[config.mk]
export PLATFORM = asap7
export DESIGN_NAME = debounce_multi
export DESIGN_NICKNAME = d
export VERILOG_FILES = /design/src/rtl/debounce_pkg.sv /design/src/rtl/debounce_chan.sv /design/src/rtl/debounce_multi.sv
export SDC_FILE = /design/constraint.sdc
export NUM_CORES = 1
export LEC_CHECK = 0
export BUFFER_PORTS_ARGS = -buffer_cell BUFx2_ASAP7_75t_R
export CORE_MARGIN = 1.5
export CORE_UTILIZATION = 45
export CORNER = BC
export DETAILED_ROUTE_END_ITERATION = 10
export PLACE_DENSITY_LB_ADDON = 0.12
export SLEW_MARGIN = 20
export SYNTH_ARGS = -nofsm -noshare
export SYNTH_HDL_FRONTEND = slang
export SYNTH_SLANG_ARGS = --single-unit
[constraint.sdc]
# times in ps, capacitances in fF
create_clock -name clock -period 210 [get_ports clock]
set_input_delay 31.5 -clock clock [delete_from_list [all_inputs] [get_ports clock]]
set_output_delay 31.5 -clock clock [all_outputs]
set_load 2 [all_outputs]
[src/rtl/debounce_pkg.sv]
// Shared constants and helpers for the multi-channel switch debouncer.
package debounce_pkg;

  localparam int   DEF_NCH       = 4;
  localparam int   DEF_CNT_W     = 6;
  localparam int   DEF_HOLD_W    = 8;
  localparam logic DEF_RESET_VAL = 1'b0;

  // Clock cycles from the first edge that samples a new level to the edge
  // where db shows it, with ce held high.
  function automatic int settle_latency(input int cnt_w);
    return (1 << (cnt_w - 1)) + 2;
  endfunction

endpackage

[src/rtl/debounce_chan.sv]
// One debounce channel: two-flop synchroniser, settle counter that restarts
// on any input change, registered level/edge outputs, and a long-press timer.
module debounce_chan
  import debounce_pkg::*;
#(
  parameter int   CNT_W     = DEF_CNT_W,
  parameter int   HOLD_W    = DEF_HOLD_W,
  parameter logic RESET_VAL = DEF_RESET_VAL
) (
  input  logic clock,
  input  logic reset,
  input  logic ce,
  input  logic switch,
  output logic db,
  output logic rise,
  output logic fall,
  output logic hold
);

  localparam logic [CNT_W-1:0]  CNT_ONE = {{(CNT_W-1){1'b0}}, 1'b1};
  localparam logic [HOLD_W-1:0] H_ONE   = {{(HOLD_W-1){1'b0}}, 1'b1};
  localparam logic [HOLD_W-1:0] H_MAX   = {HOLD_W{1'b1}};
  localparam logic [HOLD_W-1:0] H_MAXM1 = H_MAX - H_ONE;

  logic              s1;
  logic              s2;
  logic [CNT_W-1:0]  cnt;
  logic [HOLD_W-1:0] hcnt;
  logic              change;
  logic              settled;

  assign change  = s1 ^ s2;
  // The counter saturates at its MSB, so the MSB alone marks "stable long enough".
  assign settled = cnt[CNT_W-1];

  // Synchroniser flops for the asynchronous pin.
  always_ff @(posedge clock) begin
    if (reset) begin
      s1 <= RESET_VAL;
      s2 <= RESET_VAL;
    end else begin
      s1 <= switch;
      s2 <= s1;
    end
  end

  // Settle counter: any change restarts it immediately, even without ce.
  always_ff @(posedge clock) begin
    if (reset) begin
      cnt <= '0;
    end else if (change) begin
      cnt <= '0;
    end else if (ce && !settled) begin
      cnt <= cnt + CNT_ONE;
    end
  end

  // Accept the synchronised level once settled; edges fire alongside the new db.
  always_ff @(posedge clock) begin
    if (reset) begin
      db   <= RESET_VAL;
      rise <= 1'b0;
      fall <= 1'b0;
    end else if (settled) begin
      db   <= s2;
      rise <= s2 & ~db;
      fall <= ~s2 & db;
    end else begin
      rise <= 1'b0;
      fall <= 1'b0;
    end
  end

  // Long-press timer: counts ce ticks while db is high, sticks at max so the
  // hold pulse fires once per high period.
  always_ff @(posedge clock) begin
    if (reset) begin
      hcnt <= '0;
      hold <= 1'b0;
    end else begin
      if (!db) begin
        hcnt <= '0;
      end else if (ce && (hcnt != H_MAX)) begin
        hcnt <= hcnt + H_ONE;
      end
      hold <= db & ce & (hcnt == H_MAXM1);
    end
  end

endmodule

[src/rtl/debounce_multi.sv]
// NCH independent debounce channels sharing one clock, reset and ce tick.
module debounce_multi
  import debounce_pkg::*;
#(
  parameter int   NCH       = DEF_NCH,
  parameter int   CNT_W     = DEF_CNT_W,
  parameter int   HOLD_W    = DEF_HOLD_W,
  parameter logic RESET_VAL = DEF_RESET_VAL
) (
  input  logic           clock,
  input  logic           reset,
  input  logic           ce,
  input  logic [NCH-1:0] switch,
  output logic [NCH-1:0] db,
  output logic [NCH-1:0] rise,
  output logic [NCH-1:0] fall,
  output logic [NCH-1:0] hold
);

  for (genvar gi = 0; gi < NCH; gi++) begin : g_chan
    debounce_chan #(
      .CNT_W     (CNT_W),
      .HOLD_W    (HOLD_W),
      .RESET_VAL (RESET_VAL)
    ) u_chan (
      .clock  (clock),
      .reset  (reset),
      .ce     (ce),
      .switch (switch[gi]),
      .db     (db[gi]),
      .rise   (rise[gi]),
      .fall   (fall[gi]),
      .hold   (hold[gi])
    );
  end

endmodule

### Yosys cells after proc, flatten, opt, wreduce, memory -nomap -nowiden

Index checks and enable logic that the tools add are counted.

* output and inout port bits: 16
* register bits: 80

* $add $sub $neg: 8
* equality and inequality tests: 8
* reductions and logical operators: 24
* bitwise gates (word level): 32

Operators with widths (count)
* adder 8 x 1 -> 8 bit (second input constant): 4
* == test 8 bit (second input constant): 4
* != test 8 bit (second input constant): 4
* adder 6 x 1 -> 6 bit (second input constant): 4
* OR reduction 2 bit: 12
* AND 1 bit: 16
* NOT 1 bit: 12
* logical AND 1 bit: 8
* zero test 1 bit: 4
* bitwise XOR 1 bit: 4

### Logic depth before layout (Yosys ltp)

Gate-level depths: netlist of run 1.

* word-level depth: 2
* gate-level depth with buffers: 5
* mapped depth without buffers: 4

### Hierarchy

Synthesis of run 1 repeated with hierarchy kept, for this count alone.

* cells, all modules: 344
* area, all modules: 46.889 sq um

Modules (own cells, without submodules)
* debounce_chan: cells an instance 86, area an instance 11.722 sq um, seq. area each 5.832 sq um, instances 4

### Worst setup path after synthesis of run 1

No wires, ideal clock.

* path type: flip-flop to flip-flop
* from: register g_chan[3].u_chan.hcnt[4]
* to: register g_chan[3].u_chan.hcnt[2]
* clock period less this slack: 157.0 ps
* cell stages (with the launch flop): 5
* setup slack: 53.0 ps
* setup time: 15.2 ps
* buffers on the path: 0
* arrival time: 141.7 ps
* path through: DFFHQNx1 > OR4x1 > OR3x1 > NAND3x1 > OA211x2

* word-level cells in the longest chain between the ends: 2

RTL lines
* start: declaration: RTL line debounce_chan.sv:28 `logic [HOLD_W-1:0] hcnt;`
* start signal: assignment: RTL line debounce_chan.sv:84 `hcnt <= hcnt + H_ONE;`
* != test 8 bit: RTL line debounce_chan.sv:83 `end else if (ce && (hcnt != H_MAX)) begin`
* logical AND 1 bit: RTL line debounce_chan.sv:83

No other way between the ends.
A chain may end at the register's enable or synchronous reset.

### Worst setup path after layout of run 1

* from: register g_chan[3].u_chan.hcnt[4]
* to: register g_chan[3].u_chan.hcnt[1]

Same word-level chain as after synthesis.

==> results of run 1 <==
==> report_power, final <==
group / internal (mW) / switching [mW] / leakage, nW
clock: 0.273 / 0.204 / 1.98
sequential: 0.578 / 0.00792 / 13.2
combinational: 0.0241 / 0.0218 / 17.9
total: 0.876 / 0.234 / 33.0
==> cell type report <==
type / count / area (um^2) / share of cell area, %
flip-flops and latches: 80 / 23.3 / 42.4
multi-input cells: 215 / 22.5 / 40.8
inverters: 53 / 2.33 / 4.24
well taps: 76 / 2.22 / 4.02
clock inverters: 1 / 0.0729 / 0.132
repair buffers: 32 / 2.42 / 4.40
clock buffers: 15 / 2.23 / 4.05
==> stage by stage <==
stage	util (%)	hold WS [ps]	std cells	worst slack [ps]	total power, mW
after floorplan	-	33.7	371	53.0	0.646
after global placement	48.5	36.3	448	32.6	0.652
after detailed placement	48.5	36.6	448	31.3	0.652
after CTS	51.0	1.18	468	47.7	1.12
after global routing	51.2	5.34	472	39.5	1.14
final	51.2	8.32	472	47.7	1.11
==> cells in the mapped netlist <==
cell / number
NAND2x2: 3
OR3x1: 14
AND3x1: 25
AND4x1: 6
OA211x2: 13
AOI211x1: 2
INVx2: 1
OR2x2: 7
INVx1: 52
NAND3x1: 3
BUFx6f: 1
OR4x1: 16
BUFx3: 1
AOI21x1: 12
DFFHQNx1: 80
NOR2x1: 21
AND3x2: 3
AND2x2: 20
AND5x1: 4
OR5x1: 7
AND4x2: 1
XNOR2x2: 7
OA21x2: 6
BUFx2: 21
XOR2x2: 8
NAND2x1: 11
OR4x2: 1
AO21x1: 10
OAI21x1: 15
==> flip-flops by register name, indices dropped and copies added (netlist names) <==
register            count
g_chan.u_chan.hold      4
g_chan.u_chan.rise      4
g_chan.u_chan.s2        4
g_chan.u_chan.fall      4
g_chan.u_chan.cnt      24
g_chan.u_chan.db        4
g_chan.u_chan.hcnt     32
g_chan.u_chan.s1        4
==> per-layer routing <==
layer  vias up  wire length, um
M3          88              321
M7           -                0
M2        1560              325
M6           0                0
M1        1279                -
M5           0               24
M4          23               35
==> logic make-up after synthesis <==
family	count (synthesis)	share of synthesized area [%]
xor gates and xnor gates	15	4.82
and+or+nand+nor	142	27.2
AOI/OAI and AO/OA	58	13.0
buffers and inverters	76	8.21
DFF	80	46.8
==> critical path: cells and delay by family (launching register included) <==
kind | cells | cell delay (ps)
and+or+nand+nor | 4 | 100
DFF | 1 | 52
==> worst max path at each step <==
stage,start,end,cells after the start
final,g_chan[3].u_chan.hcnt[4],g_chan[3].u_chan.hcnt[1],4
after global routing,g_chan[2].u_chan.db,db[2],2
after CTS,g_chan[3].u_chan.hcnt[4],g_chan[3].u_chan.hcnt[1],4
after detailed placement,ce,g_chan[1].u_chan.cnt[4],6
after global placement,ce,g_chan[1].u_chan.cnt[4],6
after floorplan,g_chan[3].u_chan.hcnt[4],g_chan[3].u_chan.hcnt[2],4
==> flow_metrics.py, run 1 <==
metrics = {
    "power_and_ir_drop": {
        "p_leak_nw": 33.0,
        "power-per-cell-area_nw_per_um2": 20100,
        "ir_worst_vdd_mv": 8.62,
    },
    "timing": {
        "rsz0062_at_grt": "no",
        "final_max_slew_viol_count": 0,
        "finalCritPeriodShare_pct": 77.3,
        "fmax_mhz": 6160,
        "finalSetupTns_ps": 0,
        "setup_viol": 0,
        "hold_viol": 0,
        "max_slew_margin_pct": 79.6,
        "min_period_ps": 162,
        "finClkSkew_ps": 4.38,
        "worstMarginPinSlew_ps": 65.1,
    },
    "floorplan": {
        "fp.dieW_um": 13.5,
        "rows": 38,
        "die_y_um": 13.5,
        "initial_core_util_pct": 46.4,
        "fp.dieArea_um2": 183,
        "top_level_ports": 23,
        "core_um2": 107,
    },
    "critical_path": {
        "required_ps": 249,
        "reg2reg_depth": 4,
        "end_kind": "register",
        "r2r-start": "g_chan[3].u_chan.hcnt[4]",
        "slowest_stage": "DFFHQNx1",
        "cpPeakStageDelay_ps": 52,
        "cp_cell_sequence": "OR4x1, OR3x1, NAND3x1, AND3x1",
        "cp_max_fo": 5,
        "path_class": "reg2reg",
        "reg2reg_slack_ps": 48,
        "start_kind": "register",
        "arrival_ps": 201,
        "reg2reg_to": "g_chan[3].u_chan.hcnt[1]",
    },
    "clock_tree": {
        "clock_latency_ps": 48,
        "tritoncts": "built",
        "cts_hold_buf": 4,
        "cts.repair.resized": 0,
        "h-tree-depth": 3,
        "cts_sinks": 80,
        "cts_buffers": 9,
        "clk_pin_slew_ps": 30,
        "clockRootBuffer": "BUFx2",
        "postCtsSetupRepairBufs": 0,
        "cts_max_path_buffers": 2,
    },
    "global_route": {
        "grt_pass1_wl_um": 1230,
        "m3_usage_pct": 8.95,
        "grt_pass1_vias": 2794,
        "grt.overflow.total": 0,
        "top_usage_layer": "M2",
        "grt_max_degree": 20,
        "gr-usage-m4_pct": 1.62,
        "grt_usage_pct": 5.10,
        "use_m2_pct": 12.2,
    },
    "hold_path": {
        "hold_start": "reset",
        "hold_class": "in2reg",
        "whs_path_depth": 2,
        "min_to": "g_chan[2].u_chan.s2",
    },
    "cells_and_area": {
        "fillCellCount": 530,
        "finish.instance_area_um2": 55.1,
        "layout_common_cells": "80 x DFFHQNx1, 52 x INVx1, 39 x BUFx2",
        "final_nets": 398,
        "syn2layout_area_growth_pct": 10.4,
        "mostFrequentLayoutCell": "DFFHQNx1",
        "drive_above_1_share_pct": 29.8,
        "num_antenna_cells": 0,
    },
    "synthesis": {
        "avgSynthCellArea_um2": 0.134,
        "ys_types": 29,
        "seq_area_frac_synth_pct": 46.8,
        "synth.area.top_cells": "DFFHQNx1 47%, INVx1 4.6%, AND3x1 4.4%",
        "syn_area_um2": 49.9,
        "synth_area_leader_cell": "DFFHQNx1",
        "syn_nets": 378,
        "synth_top_area_share_pct": 46.8,
        "yosys_warnings": 1,
        "synth.ff_latch_count": 80,
        "netlist_instances": 371,
    },
    "drt": {
        "drt-pass1-iter-count": 2,
        "ant_nets": 0,
        "vias": 2950,
        "dr.first_iter.drc_count": 74,
        "wl_per_cell_um": 1.50,
        "wirelength_um": 707,
        "via_per_inst": 6.25,
        "post-route-drc-count": 0,
    },
    "run": {
        "cap_violations": 0,
    },
    "placement": {
        "gp_congestion": 0.497,
        "placed_area_um2": 52.2,
        "io_buffers": 22,
        "dp_hpwl_um": 507,
    },
    "status": {
        "outcome": "finished, final reports clean",
    },
}
No activity file was read; power rests on OpenSTA's default activity.
==> run 2: changes to the inputs <==
Clock period 210 ps to 156 ps, I/O delays scaled along.
==> run 2 against run 1 <==
  * Power rose by 20%
  * Non-clock buffer count grew 36
  * Flip-flop and latch count unchanged
  * Setup slack got worse by 42 ps
  * Global-route usage is 0.078 points higher
  * Hold slack worse by 0.72 ps
  * Critical path type unchanged
  * Critical endpoint is now g_chan[2].u_chan.hcnt[5]
  * Largest cell class unchanged
==> flow_metrics.py, run 2 (synthesized netlist as in run 1, its figures left out) <==
metrics = {
    "status": {
        "outcome": "finished, final reports clean",
    },
    "power_and_ir_drop": {
        "p_leak_nw": 37.1,
        "fin_total_pwr_mw": 1.33,
        "ir_worst_vdd_mv": 6.97,
        "power-per-cell-area_nw_per_um2": 23100,
    },
    "cells_and_area": {
        "largest_register_ffs": 32,
        "instances_no_fill": 508,
        "final_nets": 434,
        "syn2layout_area_growth_pct": 15.7,
        "largest_registers": "g_chan.u_chan.hcnt (32), g_chan.u_chan.cnt (24)",
        "top_register": "g_chan.u_chan.hcnt",
        "final_util_pct": 53.7,
        "drive_above_1_share_pct": 35.6,
        "layout_common_cells": "80 x DFFHQNx1, 52 x INVx1, 40 x BUFx2",
        "num_antenna_cells": 0,
        "mostFrequentLayoutCell": "DFFHQNx1",
    },
    "placement": {
        "dp_hpwl_um": 535,
        "gp_congestion": 0.536,
        "dp_cells": 481,
        "io_buffers": 22,
    },
    "clock_tree": {
        "h-tree-depth": 3,
        "cts_sinks": 80,
        "tritoncts": "built",
        "clk_pin_slew_ps": 27,
        "cts_max_path_buffers": 2,
        "cts_buffers": 9,
        "clock_latency_ps": 48,
        "clockRootBuffer": "BUFx2",
    },
    "critical_path": {
        "cp_top_family": "simple AND/OR/NAND/NOR gates",
        "start_kind": "register",
        "arrival_ps": 190,
        "path_class": "reg2reg",
        "end_kind": "register",
        "cpPeakStageDelay_ps": 51,
        "reg2reg_depth": 4,
        "required_ps": 196,
        "critPathBufInv": 0,
        "crit_cells": 4,
        "slowest_stage": "DFFHQNx1",
        "cp_max_fo": 5,
        "crit_start": "g_chan[2].u_chan.hcnt[1]",
        "cp_cell_sequence": "NOR2x1, AND4x2, AO21x1, OA211x2",
        "r2r-start": "g_chan[2].u_chan.hcnt[1]",
    },
    "global_route": {
        "grt.overflow.total": 0,
        "grt_max_degree": 16,
        "grt_pass1_wl_um": 1230,
        "grt_pass1_vias": 2887,
        "grt_usage_pct": 5.18,
    },
    "floorplan": {
        "fp.dieW_um": 13.5,
        "die_y_um": 13.5,
        "core_um2": 107,
        "top_level_ports": 23,
        "fp.dieArea_um2": 183,
        "rows": 38,
        "initial_core_util_pct": 46.4,
    },
    "timing": {
        "final_max_slew_viol_count": 0,
        "whs_ps": 7.60,
        "worstMarginPinSlew_ps": 47.4,
        "setup_viol": 0,
        "fmax_mhz": 6650,
        "finClkSkew_ps": 3.90,
        "rsz0062_at_grt": "yes",
        "finalCritPeriodShare_pct": 96.3,
        "min_period_ps": 150,
        "hold_viol": 0,
        "max_slew_margin_pct": 85.2,
    },
    "drt": {
        "route.m4.wl_um": 45,
        "ant_nets": 0,
        "vias": 3097,
        "dr.first_iter.drc_count": 34,
        "post-route-drc-count": 0,
        "wl_per_cell_um": 1.42,
        "wl_m2_um": 322,
        "wl_m3_um": 322,
        "drt-pass1-iter-count": 3,
        "via_per_inst": 6.10,
        "highest_layer": "M5",
        "wirelength_um": 719,
    },
    "hold_path": {
        "hold_start": "ce",
        "hold_class": "in2reg",
        "whs_path_depth": 3,
    },
    "run": {
        "cap_violations": 0,
    },
}
==> run 2: repair_timing <==
| action | 4_1_cts | 5_1_grt |
|---|---|---|
| gates resized for setup | 0 | 2 |
| hold buffers | 8 | 1 |
| setup endpoints to repair | 0 | 3 |
| hold endpoints to repair | 4 | 3 |
| setup buffers | 0 | 2 |
==> run 2: final timing paths <==
| kind | slack (ps) | to |
|---|---|---|
| worst max-delay path | 6 | g_chan[2].u_chan.hcnt[5] |
| worst min-delay path | 8 | g_chan[3].u_chan.hold |
| worst max register to register | 6 | g_chan[2].u_chan.hcnt[5] |
| worst min register to register | 38 | g_chan[2].u_chan.hcnt[7] |
==> run 2: final cells by class <==
cell class,instances,area (um^2)
fill,560,49.7
sequential,80,23.3
multi-input combinational,215,22.5
timing repair buffer,68,5.82
inverter,53,2.33
tap,76,2.22
clock buffer,15,1.50
clock inverter,1,0.0729
==> run 2: tightest hold or removal path, stage by stage <==
cell	delay [ps]
BUFx2	17
BUFx6f	16
AND4x1	11
==> run 2: metal layers <==
metal / global-route usage (%) / vias to the layer above
M7: 0 / -
M6: 0 / 0
M5: 2.72 / 0
M4: 2.03 / 24
M3: 8.65 / 91
M2: 12.3 / 1631
M1: - / 1351
==> run 2: where the power goes <==
part | leakage, nW | internal (mW) | total, mW | switching (mW)
combinational | 22.7 | 0.0406 | 0.0717 | 0.0312
sequential | 13.2 | 0.778 | 0.788 | 0.0106
clock | 1.16 | 0.214 | 0.472 | 0.258
total | 37.1 | 1.03 | 1.33 | 0.300
==> run 2: per-stage QoR <==
stage	TNS [ps]	cell area (um^2)	worst slack, ps
after floorplan	0	49.9	1.41
after global placement	0	55.3	0.173
after detailed placement	-1.29	55.3	-0.707
after CTS	0	57.5	0.0454
after global routing	-4.54	57.7	-4.54
final	0	57.7	5.72
==> run 3: changes to the inputs <==
Settings changed: BUFFER_PORTS_ARGS -buffer_cell BUFx2_ASAP7_75t_R to -buffer_cell BUFx4_ASAP7_75t_R, SYNTH_HIERARCHICAL set to 1, SYNTH_MINIMUM_KEEP_SIZE set to 0.
==> run 3 against run 2 <==
  * Final cell count is 1.6% lower
  * Sequential share of layout area grew 0.94 points
  * Setup slack better by 1.9 ps
  * Via count down 3.6%
  * Synthesized cell count shrank 7.3%
  * Register-to-register slack improved by 2 ps
  * Non-clock buffer count is 2 higher
  * First-iteration DRC count rose by 120%
  * Global-route usage fell by 0.36 points
  * Design area down 2.3%
  * Flip-flop and latch count unchanged
  * Combinational power is 3% lower
  * Largest cell class unchanged
==> flow_metrics.py, run 3 <==
metrics = {
    "synthesis": {
        "synthTopCellsByCount": "80 x DFFHQNx1, 52 x INVx1, 32 x NAND2x1",
        "synth_ff_type": "DFFHQNx1",
        "avgSynthCellArea_um2": 0.136,
        "synth.area.top_cells": "DFFHQNx1 50%, NAND2x1 6.0%, OR4x1 5.2%",
        "netlist_instances": 344,
        "syn_area_um2": 46.9,
        "seq_area_frac_synth_pct": 49.8,
        "synth.ff_latch_count": 80,
        "syn_nets": 351,
        "yosys_warnings": 36,
        "synth-async-reset-ratio_pct": 0,
        "ys_types": 19,
        "synth.most_common_cell": "DFFHQNx1",
        "synth_area_leader_cell": "DFFHQNx1",
        "synth_top_area_share_pct": 49.8,
    },
    "cells_and_area": {
        "drive_above_1_share_pct": 34.3,
        "largest_register_ffs": 32,
        "top_register": "g_chan.u_chan/hcnt",
        "num_antenna_cells": 0,
        "layout_common_cells": "80 x DFFHQNx1, 52 x INVx1, 39 x BUFx3",
        "final_nets": 428,
        "largest_registers": "g_chan.u_chan/hcnt (32), g_chan.u_chan/cnt (24)",
        "syn2layout_area_growth_pct": 20.3,
        "finish.instance_area_um2": 56.4,
        "instances_no_fill": 500,
        "fillCellCount": 553,
        "mostFrequentLayoutCell": "DFFHQNx1",
    },
    "power_and_ir_drop": {
        "power-per-cell-area_nw_per_um2": 23600,
        "power.switching_uw": 301,
        "p_clk_share_pct": 35.5,
        "ir_worst_vdd_mv": 6.46,
        "swShare_pct": 22.6,
        "power_frac_seq_pct": 59.3,
        "p_leak_nw": 36.9,
        "power_frac_comb_pct": 5.2,
        "p_int_mw": 1.03,
    },
    "critical_path": {
        "reg2reg_slack_ps": 8,
        "end_kind": "register",
        "cpPeakStageDelay_ps": 43,
        "path_class": "reg2reg",
        "cp_max_fo": 8,
        "slowest_stage": "DFFHQNx1",
        "arrival_ps": 186,
        "cpMostUsedCell": "OR3x1",
        "required_ps": 194,
        "start_kind": "register",
        "cp_cell_sequence": "OR3x1, OR3x2, OR3x1, AOI21x1",
    },
    "floorplan": {
        "rows": 37,
        "fp.dieArea_um2": 174,
        "top_level_ports": 23,
        "initial_core_util_pct": 46.2,
        "die_y_um": 13.2,
        "core_um2": 101,
        "fp.dieW_um": 13.2,
    },
    "clock_tree": {
        "cts_sinks": 80,
        "tritoncts": "built",
        "clock_latency_ps": 47,
        "clk_pin_slew_ps": 28,
        "h-tree-depth": 3,
        "clockRootBuffer": "BUFx2",
        "cts_buffers": 9,
        "cts_max_path_buffers": 2,
    },
    "run": {
        "cap_violations": 0,
    },
    "global_route": {
        "grt.overflow.total": 0,
        "grt_pass1_vias": 2802,
        "grt_pass1_wl_um": 1140,
        "grt_max_degree": 21,
        "grt_usage_pct": 4.82,
    },
    "placement": {
        "io_buffers": 22,
        "gp_congestion": 0.512,
        "dp_cells": 469,
        "dp_hpwl_um": 481,
        "placed_area_um2": 53.6,
    },
    "timing": {
        "max_slew_margin_pct": 83.4,
        "final_max_slew_viol_count": 0,
        "finalCritPeriodShare_pct": 95.1,
        "whs_ps": 2.72,
        "hold_viol": 0,
        "min_period_ps": 148,
        "finClkSkew_ps": 3.69,
        "fmax_mhz": 6740,
        "rsz0062_at_grt": "no",
        "setup_viol": 0,
        "finalSetupTns_ps": 0,
        "worstMarginPinSlew_ps": 53.0,
    },
    "drt": {
        "via_per_inst": 5.97,
        "post-route-drc-count": 0,
        "wl_m2_um": 311,
        "vias": 2984,
        "ant_nets": 0,
        "drt-pass1-iter-count": 2,
        "dr.first_iter.drc_count": 75,
        "wl_m3_um": 312,
        "wirelength_um": 670,
        "wl_per_cell_um": 1.34,
        "route.m4.wl_um": 26,
    },
    "status": {
        "outcome": "finished, final reports clean",
    },
    "hold_path": {
        "hold_class": "in2reg",
    },
}
==> run 3: changes by cell type after synthesis, moves of 4 or more <==
cell     before  now
AND2x2       20   12
AND3x2        3    8
AND5x1        4    0
AO21x1       10    4
BUFx2        21    0
NAND2x1      11   32
NOR2x1       21   12
OA21x2        6    0
OR2x2         7   12
OR3x1        14   20
OR4x1        16   24
XOR2x2        8    4
==> run 3: routing by layer <==
metal / track usage, % / part of all wire, %
M5: 2.26 / 3.0
M6: 0 / 0
M4: 1.48 / 3.9
M3: 8.97 / 47
M7: 0 / 0
M2: 10.9 / 46
==> run 3: worst paths after layout <==
kind / cells past startpoint / startpoint / end
max: 4 / g_chan[2].u_chan/hcnt[3] / g_chan[2].u_chan/hcnt[7]
min: 2 / ce / g_chan[0].u_chan/hold
max reg2reg: 4 / g_chan[2].u_chan/hcnt[3] / g_chan[2].u_chan/hcnt[7]
min reg2reg: 1 / g_chan[1].u_chan/s1 / g_chan[1].u_chan/s2
==> run 3: logic make-up after synthesis <==
kind of cell,synth area share [%]
xor+xnor,2.74
buf+inv,6.09
flops,49.8
compound gates,11.7
simple gates,29.7
==> run 3: critical path: cells and delay by family, from the launching register on <==
kind	cells	cell delay, ps
compound gates	1	9
simple gates	3	87
flops	1	43
==> run 3: per-stage QoR <==
stage | util (%) | power, mW | worst slack (ps)
floorplan | - | 0.862 | 0.675
global placement | 52.8 | 0.885 | 2.03
detailed placement | 52.8 | 0.886 | 0.881
CTS | 54.8 | 1.34 | 1.83
global route | 55.6 | 1.37 | 1.15
finish | 55.6 | 1.33 | 7.67
==> run 3: repair_timing <==
item	4_1_cts	5_1_grt
setup buffers	0	6
gates resized for setup	0	5
endpoints found under the hold margin	8	4
hold buffers	5	4
setup endpoints to repair	0	13
==> run 3: cell type report <==
type	instances	area (um^2)	share of cell area, %
flip-flops and latches	80	23.3	41.3
inverters	52	2.27	4.03
well taps	74	2.16	3.82
repair buffers	70	6.33	11.2
multi-input cells	208	20.8	36.8
clock inverters	1	0.0729	0.129
clock buffers	15	1.50	2.66
==> run 3: power by group through the flow <==
stage	Clock, mW	Sequential (mW)	Combinational, mW
floorplan	0	0.819	0.0430
global placement	0	0.821	0.0648
detailed placement	0	0.821	0.0655
CTS	0.483	0.790	0.0683
global route	0.506	0.791	0.0734
finish	0.473	0.790	0.0699
